$ cat src/rtl/mem_access_if.sv
// Request/response handshake bundle between the execute stage, the load/store unit
// and the write-back stage.
interface mem_access_if;
  logic        req_valid;
  logic        req_ready;
  logic        req_wr;
  logic [1:0]  req_size;
  logic        req_signed;
  logic [31:0] req_addr;
  logic [31:0] req_wdata;
  logic [4:0]  req_rd;
  logic        rsp_valid;
  logic        rsp_ready;
  logic [31:0] rsp_data;
  logic [4:0]  rsp_rd;
  logic        rsp_err;

  modport slave (
    input  req_valid, req_wr, req_size, req_signed, req_addr, req_wdata, req_rd, rsp_ready,
    output req_ready, rsp_valid, rsp_data, rsp_rd, rsp_err
  );

  modport master (
    output req_valid, req_wr, req_size, req_signed, req_addr, req_wdata, req_rd, rsp_ready,
    input  req_ready, rsp_valid, rsp_data, rsp_rd, rsp_err
  );
endinterface

$ cat src/rtl/mem_access_unit.sv
// Load/store unit for the big-endian byte-addressed data memory.
// Define MEM_ACCESS_ALIGN_CHECK_EN to reject misaligned half/word accesses.
//
// state   | meaning
// IDLE    | ready for a request; errors go straight to RESP
// ACCESS  | memory enabled for one cycle with the latched request
// CAPTURE | load word arrives; extract and extend it
// RESP    | response held until write-back accepts it
module mem_access_unit #(
  parameter int unsigned MEM_BYTES = 8096
) (
  input  logic         clk,
  input  logic         rst_n,
  mem_access_if.slave  bus,
  output logic         mem_en_o,
  output logic [31:0]  mem_addr_o,
  output logic         mem_wr_o,
  output logic [1:0]   mem_wscope_o,
  output logic [31:0]  mem_wdata_o,
  input  logic [31:0]  mem_rdata_i
);

  typedef enum logic [1:0] {
    IDLE    = 2'd0,
    ACCESS  = 2'd1,
    CAPTURE = 2'd2,
    RESP    = 2'd3
  } state_t;

  state_t      state_q, state_d;
  logic        wr_q, wr_d;
  logic [1:0]  size_q, size_d;
  logic        sgn_q, sgn_d;
  logic [31:0] addr_q, addr_d;
  logic [31:0] wdata_q, wdata_d;
  logic [4:0]  rd_q, rd_d;
  logic        err_q, err_d;
  logic [31:0] data_q, data_d;

  logic [2:0]  req_nbytes;
  logic [32:0] req_end;
  logic        req_misalign;
  logic        req_err;
  logic [15:0] half_sel;
  logic [7:0]  byte_sel;
  logic [31:0] load_val;

  always_ff @(posedge clk or negedge rst_n) begin
    if (!rst_n) begin
      state_q <= IDLE;
      wr_q    <= 1'b0;
      size_q  <= 2'b00;
      sgn_q   <= 1'b0;
      addr_q  <= '0;
      wdata_q <= '0;
      rd_q    <= '0;
      err_q   <= 1'b0;
      data_q  <= '0;
    end else begin
      state_q <= state_d;
      wr_q    <= wr_d;
      size_q  <= size_d;
      sgn_q   <= sgn_d;
      addr_q  <= addr_d;
      wdata_q <= wdata_d;
      rd_q    <= rd_d;
      err_q   <= err_d;
      data_q  <= data_d;
    end
  end

  // Range check in 33 bits so addresses near 2^32 cannot wrap into range.
  always_comb begin
    req_nbytes = 3'd1;
    if (bus.req_size == 2'b11) begin
      req_nbytes = 3'd4;
    end else if (bus.req_size == 2'b01) begin
      req_nbytes = 3'd2;
    end
    req_end      = {1'b0, bus.req_addr} + {30'd0, req_nbytes};
    req_misalign = 1'b0;
`ifdef MEM_ACCESS_ALIGN_CHECK_EN
    req_misalign = ((bus.req_size == 2'b11) && (bus.req_addr[1:0] != 2'b00)) ||
                   ((bus.req_size == 2'b01) && bus.req_addr[0]);
`else
    req_misalign = 1'b0;
`endif
    req_err = (bus.req_size == 2'b10) || (req_end > 33'(MEM_BYTES)) || req_misalign;
  end

  // Lane selection uses only the address bits the memory honours for the size.
  always_comb begin
    half_sel = addr_q[1] ? mem_rdata_i[15:0] : mem_rdata_i[31:16];
    case (addr_q[1:0])
      2'd0:    byte_sel = mem_rdata_i[31:24];
      2'd1:    byte_sel = mem_rdata_i[23:16];
      2'd2:    byte_sel = mem_rdata_i[15:8];
      default: byte_sel = mem_rdata_i[7:0];
    endcase
    case (size_q)
      2'b11:   load_val = mem_rdata_i;
      2'b01:   load_val = sgn_q ? {{16{half_sel[15]}}, half_sel} : {16'd0, half_sel};
      default: load_val = sgn_q ? {{24{byte_sel[7]}}, byte_sel} : {24'd0, byte_sel};
    endcase
  end

  always_comb begin
    state_d = state_q;
    wr_d    = wr_q;
    size_d  = size_q;
    sgn_d   = sgn_q;
    addr_d  = addr_q;
    wdata_d = wdata_q;
    rd_d    = rd_q;
    err_d   = err_q;
    data_d  = data_q;
    case (state_q)
      IDLE: begin
        if (bus.req_valid) begin
          wr_d    = bus.req_wr;
          size_d  = bus.req_size;
          sgn_d   = bus.req_signed;
          addr_d  = bus.req_addr;
          wdata_d = bus.req_wdata;
          rd_d    = bus.req_rd;
          data_d  = '0;
          err_d   = req_err;
          state_d = req_err ? RESP : ACCESS;
        end
      end
      ACCESS: begin
        state_d = wr_q ? RESP : CAPTURE;
      end
      CAPTURE: begin
        data_d  = load_val;
        state_d = RESP;
      end
      RESP: begin
        if (bus.rsp_ready) begin
          state_d = IDLE;
        end
      end
      default: state_d = IDLE;
    endcase
  end

  assign bus.req_ready = (state_q == IDLE);
  assign bus.rsp_valid = (state_q == RESP);
  assign bus.rsp_data  = data_q;
  assign bus.rsp_rd    = rd_q;
  assign bus.rsp_err   = err_q;

  assign mem_en_o     = (state_q == ACCESS);
  assign mem_addr_o   = addr_q;
  assign mem_wr_o     = wr_q;
  assign mem_wscope_o = size_q;
  assign mem_wdata_o  = wdata_q;

endmodule

$ cat src/flat_wrapper.sv
// flat-port wrapper written by rule: the top's interface ports become plain ports
module mem_access_unit_flat 
#(
  parameter int unsigned MEM_BYTES = 8096
)
  (clk, rst_n, mem_en_o, mem_addr_o, mem_wr_o, mem_wscope_o, mem_wdata_o, mem_rdata_i, bus_req_valid, bus_req_wr, bus_req_size, bus_req_signed, bus_req_addr, bus_req_wdata, bus_req_rd, bus_rsp_ready, bus_req_ready, bus_rsp_valid, bus_rsp_data, bus_rsp_rd, bus_rsp_err);
  mem_access_if bus_i ();
  input  logic clk;
  input  logic rst_n;
  output logic mem_en_o;
  output logic [31:0] mem_addr_o;
  output logic mem_wr_o;
  output logic [1:0] mem_wscope_o;
  output logic [31:0] mem_wdata_o;
  input  logic [31:0] mem_rdata_i;
  input wire logic [$bits(bus_i.req_valid)-1:0] bus_req_valid;
  input wire logic [$bits(bus_i.req_wr)-1:0] bus_req_wr;
  input wire logic [$bits(bus_i.req_size)-1:0] bus_req_size;
  input wire logic [$bits(bus_i.req_signed)-1:0] bus_req_signed;
  input wire logic [$bits(bus_i.req_addr)-1:0] bus_req_addr;
  input wire logic [$bits(bus_i.req_wdata)-1:0] bus_req_wdata;
  input wire logic [$bits(bus_i.req_rd)-1:0] bus_req_rd;
  input wire logic [$bits(bus_i.rsp_ready)-1:0] bus_rsp_ready;
  output wire logic [$bits(bus_i.req_ready)-1:0] bus_req_ready;
  output wire logic [$bits(bus_i.rsp_valid)-1:0] bus_rsp_valid;
  output wire logic [$bits(bus_i.rsp_data)-1:0] bus_rsp_data;
  output wire logic [$bits(bus_i.rsp_rd)-1:0] bus_rsp_rd;
  output wire logic [$bits(bus_i.rsp_err)-1:0] bus_rsp_err;
  assign bus_i.req_valid = bus_req_valid;
  assign bus_i.req_wr = bus_req_wr;
  assign bus_i.req_size = bus_req_size;
  assign bus_i.req_signed = bus_req_signed;
  assign bus_i.req_addr = bus_req_addr;
  assign bus_i.req_wdata = bus_req_wdata;
  assign bus_i.req_rd = bus_req_rd;
  assign bus_i.rsp_ready = bus_rsp_ready;
  assign bus_req_ready = bus_i.req_ready;
  assign bus_rsp_valid = bus_i.rsp_valid;
  assign bus_rsp_data = bus_i.rsp_data;
  assign bus_rsp_rd = bus_i.rsp_rd;
  assign bus_rsp_err = bus_i.rsp_err;
  mem_access_unit #(.MEM_BYTES(MEM_BYTES)) u_core (.clk(clk), .rst_n(rst_n), .bus(bus_i), .mem_en_o(mem_en_o), .mem_addr_o(mem_addr_o), .mem_wr_o(mem_wr_o), .mem_wscope_o(mem_wscope_o), .mem_wdata_o(mem_wdata_o), .mem_rdata_i(mem_rdata_i));
endmodule
$ cat config.mk
export PLATFORM = asap7
export DESIGN_NAME = mem_access_unit_flat
export DESIGN_NICKNAME = d
export VERILOG_FILES = /design/src/rtl/mem_access_if.sv /design/src/rtl/mem_access_unit.sv /design/src/flat_wrapper.sv
export SDC_FILE = /design/constraint.sdc
export NUM_CORES = 1
export LEC_CHECK = 0
export BUFFER_PORTS_ARGS = -buffer_cell BUFx4_ASAP7_75t_R
export CAP_MARGIN = 30
export CORE_MARGIN = 0.75
export CORE_UTILIZATION = 30
export CORNER = TC
export CTS_CLUSTER_SIZE = 16
export DETAILED_ROUTE_END_ITERATION = 16
export PLACE_DENSITY = 0.56
export SETUP_SLACK_MARGIN = 20.0
export SLEW_MARGIN = 20
export SYNTH_ARGS = -nofsm -noshare
export SYNTH_HDL_FRONTEND = slang
export SYNTH_SLANG_ARGS = --single-unit
$ cat constraint.sdc
# times in ps, capacitances in fF
create_clock -name clk -period 885 [get_ports clk]
set_clock_uncertainty 5 [all_clocks]
set_input_delay 132.75 -clock clk [delete_from_list [all_inputs] [get_ports clk]]
set_output_delay 132.75 -clock clk [all_outputs]
set_load 1 [all_outputs]
==> impl_metrics.json, run 1 <==
{
  "m2Wirelength_um": 960,
  "wl_m4_um": 180,
  "avgSynthCellArea_um2": 0.136,
  "clockBufferDepth": 2,
  "htree_levels": 3,
  "cts_resized": 0,
  "drive_above_1_share_pct": 39.0,
  "worst_pin_slew_ps": 206,
  "cts-root-buf": "BUFx4",
  "status": "finished, final reports clean",
  "final_cell_mix": "225 x BUFx4, 114 x AO21x1, 112 x INVx1",
  "rrSetupSlack_ps": 421,
  "hold_path.class": "input pin to asynchronous set/reset pin",
  "syn_inst": 633,
  "track_usage_pct": 8.19,
  "die_x_um": 18.4,
  "area.sequential_um2": 40.9,
  "wl_m3_um": 1000,
  "crit_family": "flip-flops",
  "place_worst_setup_slack_ps": 421,
  "core-area_um2": 283,
  "initial_core_util_pct": 30.4,
  "diodes": 0,
  "die_h_um": 18.4,
  "power_density_mw_per_mm2": 6290,
  "timing.final.max_slew_violations": 0,
  "finalSetupViolCount": 0,
  "path_buf_inv": 2,
  "globalRouteOverflowTotal": 0,
  "timing.rr.end": "u_core.bus.rsp_data[28]",
  "ys.flop_type": "DFFASRHQNx1",
  "worstPathCellList": "INVx1, BUFx4",
  "remaining_drc_errors": 0,
  "gp_congestion": 0.566,
  "dieArea_um2": 339,
  "rsz0062_at_grt": "no",
  "cp_slowest_cell": "DFFASRHQNx1",
  "cap_violations": 0,
  "ys_seq_area_share_pct": 47.6,
  "slowest_delay_ps": 146,
  "grt_pass1_wl_um": 3500,
  "slew_headroom_pct": 35.6,
  "max_freq_mhz": 2020,
  "cts_setup_buffers": 0,
  "path_class": "flop to output port",
  "reg2reg_depth": 7,
  "cts.sinks": 108,
  "p_leak_uw": 0.0871,
  "num-fill-cells": 1510,
  "clk_latency_ps": 69,
  "syn_area_um2": 85.9,
  "arrival_ps": 358,
  "cts_tree": "done",
  "hold_buffers": 0,
  "detailroute.via_count": 6971,
  "wirelength_um": 2310,
  "grt_max_degree": 76,
  "fin_nets": 1041,
  "dp_hpwl_um": 1720,
  "multi_input_comb_area_um2": 36.8,
  "ys_seq_elements": 108,
  "yosysWarnings": 1,
  "first_pass_iters": 4,
  "drt_iter0_drc": 122,
  "grt_pass1_vias": 6475,
  "critPathCaptureType": "output port",
  "areaGrowthSynthToFinish_pct": 34.6,
  "whs_ps": 61.0,
  "port_buffers": 216,
  "post_drt_wl_per_cell_um": 2.18,
  "mostFrequentLayoutCell": "BUFx4",
  "final.min_clock_period_ps": 496,
  "hold_viol_final": 0,
  "ioPinCount": 217,
  "synth.distinct_cells": 33,
  "ir_drop_uv": 1350,
  "cts_buffers": 9,
  "clk_pin_slew_ps": 35,
  "antenna_left": 0,
  "power.total_uw": 728,
  "post-route-period-util_pct": 56.0,
  "start_kind": "flop",
  "rows": 62,
  "fin_tns_setup_ps": 0,
  "required_ps": 747,
  "drt-vias-per-instance": 6.58,
  "synthArstFlopShare_pct": 100,
  "design_area_um2": 116,
  "r2r_start": "u_core.mem_addr_o[1]",
  "crit_fanout": 30,
  "worst_slack_ps": 389,
  "placed_cell_area_um2": 113
}
[flip-flops by register name, summed over array words and instances, names as in the netlist]
register,count
u_core.mem_addr_o,32
u_core.mem_wscope_o,2
u_core.bus.rsp_data,32
u_core.state_q,2
u_core.sgn_q,1
u_core.bus.rsp_err,1
u_core.mem_wdata_o,32
u_core.mem_wr_o,1
u_core.bus.rsp_rd,5
[metrics by stage]
step	util [%]	cells
after CTS	40.8	1059
after floorplan	-	740
after detailed placement	40.1	1044
after global placement	40.1	1044
after global routing	40.9	1060
final	40.9	1060
[logic make-up (layout without fill, tap and decap cells)]
family | Yosys count | in the layout | synth area share, %
xor gates and xnor gates | 13 | 13 | 2.46
other | 1 | 108 | 0.0509
DFF | 108 | 108 | 47.6
buffers and inverters | 153 | 349 | 9.49
AOI/OAI and AO/OA | 189 | 189 | 22.3
and+or+nand+nor | 169 | 169 | 18.1
[Yosys cell counts, types with 5 or more instances]
library cell  instances  share of area (%)
AO21x1              114                 12
INVx1               112                5.7
DFFASRHQNx1         108                 48
AND2x2               92                9.4
BUFx2                39                3.3
AO32x1               32                4.3
AND3x1               25                2.5
AND4x1               12                1.4
AOI21x1              12                1.6
OAI21x1              12                1.6
NAND2x1              10                1.0
NOR2x1                9               0.92
XOR2x2                7                1.3
OA222x2               6                1.2
OA21x2                5               0.59
OR2x2                 5               0.51
[worst max path at each step]
| stage | from | end | cells past startpoint |
|---|---|---|---|
| final | u_core.mem_addr_o[1] | mem_addr_o[1] | 2 |
| after global routing | u_core.mem_addr_o[1] | mem_addr_o[1] | 2 |
| after CTS | u_core.mem_addr_o[1] | mem_addr_o[1] | 2 |
| after detailed placement | bus_req_addr[6] | u_core.state_q[1] | 9 |
| after global placement | bus_req_addr[6] | u_core.state_q[1] | 9 |
| after floorplan | bus_req_addr[9] | u_core.state_q[1] | 9 |
[layer usage]
layer  vias up  global-route usage [%]  share of wire (%)
M1        2594                       -                  -
M2        3777                    19.5                 42
M3         433                    14.5                 43
M4         165                    2.78                7.8
M5           2                    3.89                7.1
M6           0                       0                  0
M7           -                       0                  0
[area by class of cell]
cell class | count | share of cell area (%)
clock buffers | 10 | 0.971
clock inverters | 5 | 0.656
inverters | 112 | 4.24
multi-input cells | 371 | 31.8
flip-flops and latches | 108 | 35.4
well taps | 124 | 3.13
tie cells | 108 | 4.08
repair buffers | 222 | 19.7
[power breakdown]
part	switching, uW	leakage, uW	internal [uW]	total, uW
clock	53.5	0.00207	27.2	80.7
sequential	32.9	0.0180	224	256
combinational	171	0.0671	220	390
No activity file was read; power rests on OpenSTA's default activity.
==> inputs of run 2 (changes only) <==
- ABC_AREA: not set -> 1
- PLACE_DENSITY: 0.56 -> 0.57
- clock period: 885 -> 410 ps (I/O delays scaled with it)
==> impl_metrics.json, run 2 <==
{
  "yosysWarnings": 1,
  "drt-vias-per-instance": 6.17,
  "cts_tree": "done",
  "die_x_um": 19.8,
  "ioPinCount": 217,
  "synth_comb_area_leader": "simple AND/OR/NAND/NOR gates",
  "slowest_delay_ps": 99,
  "die_h_um": 19.8,
  "diodes": 0,
  "fin_nets": 1211,
  "timing.final.max_slew_violations": 0,
  "worst_slack_ps": 44.2,
  "yosys.area_share.simple_pct": 26.6,
  "port_buffers": 216,
  "dieArea_um2": 391,
  "synth.distinct_cells": 29,
  "core-area_um2": 330,
  "synth_compound_area_share_pct": 20.3,
  "p_leak_uw": 0.0889,
  "drive_above_1_share_pct": 29.4,
  "yosys-top-cells-area": "DFFASRHQNx1 41%, NOR2x1 10%, AO21x1 7.7%, INVx1 7.4%, NAND2x1 7.1%",
  "synthArstFlopShare_pct": 100,
  "ys_seq_area_share_pct": 40.9,
  "start_kind": "flop",
  "cts-root-buf": "BUFx4",
  "post_drt_wl_per_cell_um": 2.06,
  "clockBufferDepth": 2,
  "critPathCaptureType": "flop",
  "syn_inst": 796,
  "cts.sinks": 108,
  "path_common_cell": "AO21x1",
  "r2r_start": "u_core.mem_addr_o[1]",
  "arrival_ps": 425,
  "rsz0062_at_grt": "no",
  "synth_top_area_share_pct": 40.9,
  "globalRouteOverflowTotal": 0,
  "ys_seq_elements": 108,
  "hold_viol_final": 0,
  "yosysTopAreaCell": "DFFASRHQNx1",
  "cp_slowest_cell": "DFFASRHQNx1",
  "required_ps": 469,
  "grt_pass1_vias": 7059,
  "ir_drop_uv": 2790,
  "finalSetupViolCount": 0,
  "remaining_drc_errors": 0,
  "initial_core_util_pct": 30.3,
  "ys.flop_type": "DFFASRHQNx1",
  "cap_violations": 0,
  "dp_hpwl_um": 1970,
  "power_density_mw_per_mm2": 13900,
  "cts_setup_buffers": 0,
  "mostFrequentLayoutCell": "BUFx4",
  "synth_xor_area_share_pct": 1.78,
  "grt_max_degree": 111,
  "drt_iter0_drc": 169,
  "htree_levels": 3,
  "cp-startpoint": "u_core.mem_addr_o[1]",
  "fin_tns_setup_ps": 0,
  "antenna_left": 0,
  "place_worst_setup_slack_ps": 41.7,
  "status": "finished, final reports clean",
  "post-route-period-util_pct": 89.2,
  "yosysMostFrequentCell": "INVx1",
  "hp-start": "bus_req_wdata[22]",
  "synth_common_cells": "170 x INVx1, 118 x NOR2x1, 108 x DFFASRHQNx1",
  "syn_area_um2": 100,
  "final_cell_mix": "225 x BUFx4, 169 x INVx1, 118 x NOR2x1",
  "worstPathCellList": "INVx2, AO21x1, OA211x2, INVx1, AO21x1, OA21x2, OAI22x1",
  "hold_path.class": "input pin to flop",
  "clk_pin_slew_ps": 34,
  "areaGrowthSynthToFinish_pct": 30.7,
  "track_usage_pct": 7.90,
  "grt_pass1_wl_um": 3820,
  "crit_fanout": 16,
  "rows": 67,
  "gp_congestion": 0.575,
  "avgSynthCellArea_um2": 0.126,
  "path_class": "flop to flop",
  "synth_fa_ha_area_share_pct": 0,
  "wirelength_um": 2560,
  "worst_pin_slew_ps": 219,
  "detailroute.via_count": 7656,
  "first_pass_iters": 4,
  "slew_headroom_pct": 31.6,
  "max_freq_mhz": 2730,
  "path_buf_inv": 2,
  "crit_family": "compound AO/OA/AOI/OAI gates",
  "clk_latency_ps": 71,
  "final.min_clock_period_ps": 366,
  "cts_buffers": 9
}
==> run 2: cell types whose count changed in the layout (fill, tap and decap cells not counted), moves of 31 or more <==
cell / delta
NOR2x1: +109
AND2x2: -83
NAND2x1: +71
INVx1: +57
AO32x1: -32
OAI22x1: +31
==> run 2: worst register-to-register path, stage by stage (launching register included) <==
cell	delay [ps]
DFFASRHQNx1	99
INVx2	47
AO21x1	39
OA211x2	33
INVx1	14
AO21x1	66
OA21x2	41
OAI22x1	13
==> run 2: power by group <==
part	switching, uW	total, uW	internal [uW]
clock	117	176	58.5
sequential	114	610	496
combinational	466	1040	571
total	697	1820	1120
==> run 2: final timing paths <==
path | slack, ps | depth (start not counted) | to
min reg2reg | 50 | 1 | u_core.bus.rsp_data[6]
max in group asynchronous | 273 | 3 | u_core.bus.rsp_rd[0]
max reg2reg | 44 | 7 | u_core.bus.rsp_data[28]
min in group asynchronous | 18 | 2 | u_core.bus.rsp_data[8]
max | 44 | 7 | u_core.bus.rsp_data[28]
min | 7 | 2 | u_core.mem_wdata_o[22]
==> run 2: logic make-up after synthesis <==
kind of cell	after synthesis
compound gates	192
xor+xnor	11
buf+inv	209
flops	108
other cells	1
simple gates	275
==> run 2: through the flow <==
step	total power (uW)	hold WS (ps)	cell area, um2	std cells	utilization [%]
final	1820	7.24	131	1241	39.6
after floorplan	1310	35.3	105	903	-
after CTS	1840	1.18	131	1240	39.6
after global placement	1660	51.4	129	1224	39.0
after global routing	1900	0.103	131	1241	39.6
after detailed placement	1660	51.7	129	1224	39.0
==> run 2: repair_timing <==
action | CTS | global route
gates resized for setup | 0 | 0
endpoints found under the setup margin | 0 | 0
endpoints found under the hold margin | 0 | 1
hold buffers | 0 | 1
==> run 2: cell type report <==
type / count / area, um2
clock buffers: 10 / 1.12
inverters: 172 / 7.58
clock inverters: 6 / 0.773
tie cells: 108 / 4.72
flip-flops and latches: 108 / 40.9
well taps: 134 / 3.91
multi-input cells: 478 / 48.8
repair buffers: 225 / 23.1
fillers: 1711 / 199
==> run 2: metal layers <==
metal / track usage [%] / up-vias / wire [um]
M7: 0 / - / 0
M2: 18.0 / 4122 / 995
M4: 2.66 / 148 / 223
M3: 15.1 / 400 / 1180
M6: 0 / 0 / 0
M5: 3.11 / 0 / 162
M1: - / 2986 / -
==> inputs of run 3 (changes only) <==
- CORE_UTILIZATION: 30 -> 49
- PLACE_DENSITY: 0.57 -> 0.82
==> impl_metrics.json, run 3 (synthesized netlist as in run 2, its figures left out) <==
{
  "status": "finished, final reports clean",
  "hold_viol_final": 0,
  "multi_input_comb_area_um2": 48.8,
  "clk_pin_slew_ps": 37,
  "cts.sinks": 108,
  "post_drt_wl_per_cell_um": 1.85,
  "required_ps": 467,
  "area.sequential_um2": 40.9,
  "path_class": "flop to flop",
  "cts_buffers": 9,
  "p_leak_uw": 0.0889,
  "track_usage_pct": 11.0,
  "place_worst_setup_slack_ps": 41.6,
  "remaining_drc_errors": 0,
  "initial_core_util_pct": 50.0,
  "clkPwrFrac_pct": 9.6,
  "num-fill-cells": 1076,
  "globalRouteOverflowTotal": 0,
  "intPower_uw": 1120,
  "dieArea_um2": 249,
  "first_pass_iters": 6,
  "fin_tns_setup_ps": 0,
  "gp_congestion": 0.549,
  "final_cell_mix": "225 x BUFx4, 169 x INVx1, 118 x NOR2x1",
  "cts_setup_buffers": 0,
  "areaGrowthSynthToFinish_pct": 30.0,
  "rsz0062_at_grt": "no",
  "grt_pass1_wl_um": 3510,
  "p_sw_uw": 695,
  "die_x_um": 15.8,
  "power.total_uw": 1810,
  "wirelength_um": 2240,
  "mostFrequentLayoutCell": "BUFx4",
  "arrival_ps": 430,
  "port_buffers": 216,
  "slew_headroom_pct": 31.3,
  "switching_share_pct": 38.3,
  "timing.final.max_slew_violations": 0,
  "max_freq_mhz": 2680,
  "critPathCaptureType": "flop",
  "cts_resized": 0,
  "clk_latency_ps": 68,
  "core-area_um2": 200,
  "final.min_clock_period_ps": 374,
  "crit_fanout": 16,
  "ir_drop_uv": 4860,
  "hold_path.class": "input pin to flop",
  "power_frac_seq_pct": 33.8,
  "share_comb_of_total_power_pct": 56.5,
  "finalSetupViolCount": 0,
  "start_kind": "flop",
  "antenna_left": 0,
  "drt_iter0_drc": 236,
  "power_density_mw_per_mm2": 13900,
  "clockBufferDepth": 2,
  "drive_above_1_share_pct": 29.3,
  "htree_levels": 3,
  "worst_pin_slew_ps": 220,
  "worst_slack_ps": 36.3,
  "post-route-period-util_pct": 91.1,
  "grt_pass1_vias": 7202,
  "cts_tree": "done",
  "drt-vias-per-instance": 6.35,
  "fin_nets": 1210,
  "dp_hpwl_um": 1770,
  "rows": 52,
  "cts-root-buf": "BUFx4",
  "grt_max_degree": 121,
  "ioPinCount": 217,
  "diodes": 0,
  "post-route-util_pct": 65.0,
  "detailroute.via_count": 7679,
  "die_h_um": 15.8,
  "cap_violations": 0
}
run 3: changes by cell type in the layout (fill, tap and decap cells not counted), sizes merged:
cell / delta
BUF: -2
CKINVDC: +1
run 3: what timing repair did:
| item | CTS | global route |
|---|---|---|
| endpoints found under the hold margin | 0 | 2 |
| endpoints found under the setup margin | 0 | 0 |
| hold buffers | 0 | 1 |
run 3: per-stage QoR:
stage	hold slack (ps)	cells	area, um2
2_1_floorplan	35.3	903	105
3_3_place_gp	51.1	1193	128
3_5_place_dp	51.9	1193	128
4_1_cts	1.62	1209	130
5_1_grt	0.353	1210	130
6_report	7.03	1210	130
run 3: final timing paths:
kind / cells past startpoint / from / to / slack [ps]
max in group asynchronous: 3 / rst_n / u_core.mem_wdata_o[14] / 275
max reg2reg: 7 / u_core.mem_addr_o[1] / u_core.bus.rsp_data[26] / 36
min reg2reg: 1 / u_core.bus.rsp_data[6] / u_core.bus.rsp_data[6] / 49
min in group asynchronous: 2 / rst_n / u_core.bus.rsp_data[10] / 10
min: 2 / bus_req_wdata[0] / u_core.mem_wdata_o[0] / 7
max: 7 / u_core.mem_addr_o[1] / u_core.bus.rsp_data[26] / 36
run 3: area by class of cell:
type                            count  share of cell area, %
Clock buffer                        9                  0.705
Multi-Input combinational cell    478                   37.5
Tie cell                          108                   3.63
Tap cell                          104                   2.33
Clock inverter                      7                  0.963
Sequential cell                   108                   31.4
Inverter                          172                   5.82
Timing Repair Buffer              224                   17.6
run 3: critical path: stages, from the launching register on:
cell	delay, ps
DFFASRHQNx1	109
INVx2	47
AO21x1	38
OA211x2	33
INVx1	13
AO21x1	66
OA21x2	39
OAI22x1	13
run 3: layer usage:
layer	vias up	track usage (%)	wire [um]
M5	0	5.22	165
M6	0	0	0
M4	149	2.78	255
M1	2985	-	-
M3	547	21.6	1060
M7	-	0	0
M2	3998	24.8	759
run 3: power by group through the flow:
stage	combinational (uW)	sequential, uW	clock (uW)
2_1_floorplan	711	597	0
3_3_place_gp	1020	621	0
3_5_place_dp	1030	623	0
4_1_cts	1030	613	178
5_1_grt	1070	623	186
6_report	1020	613	175
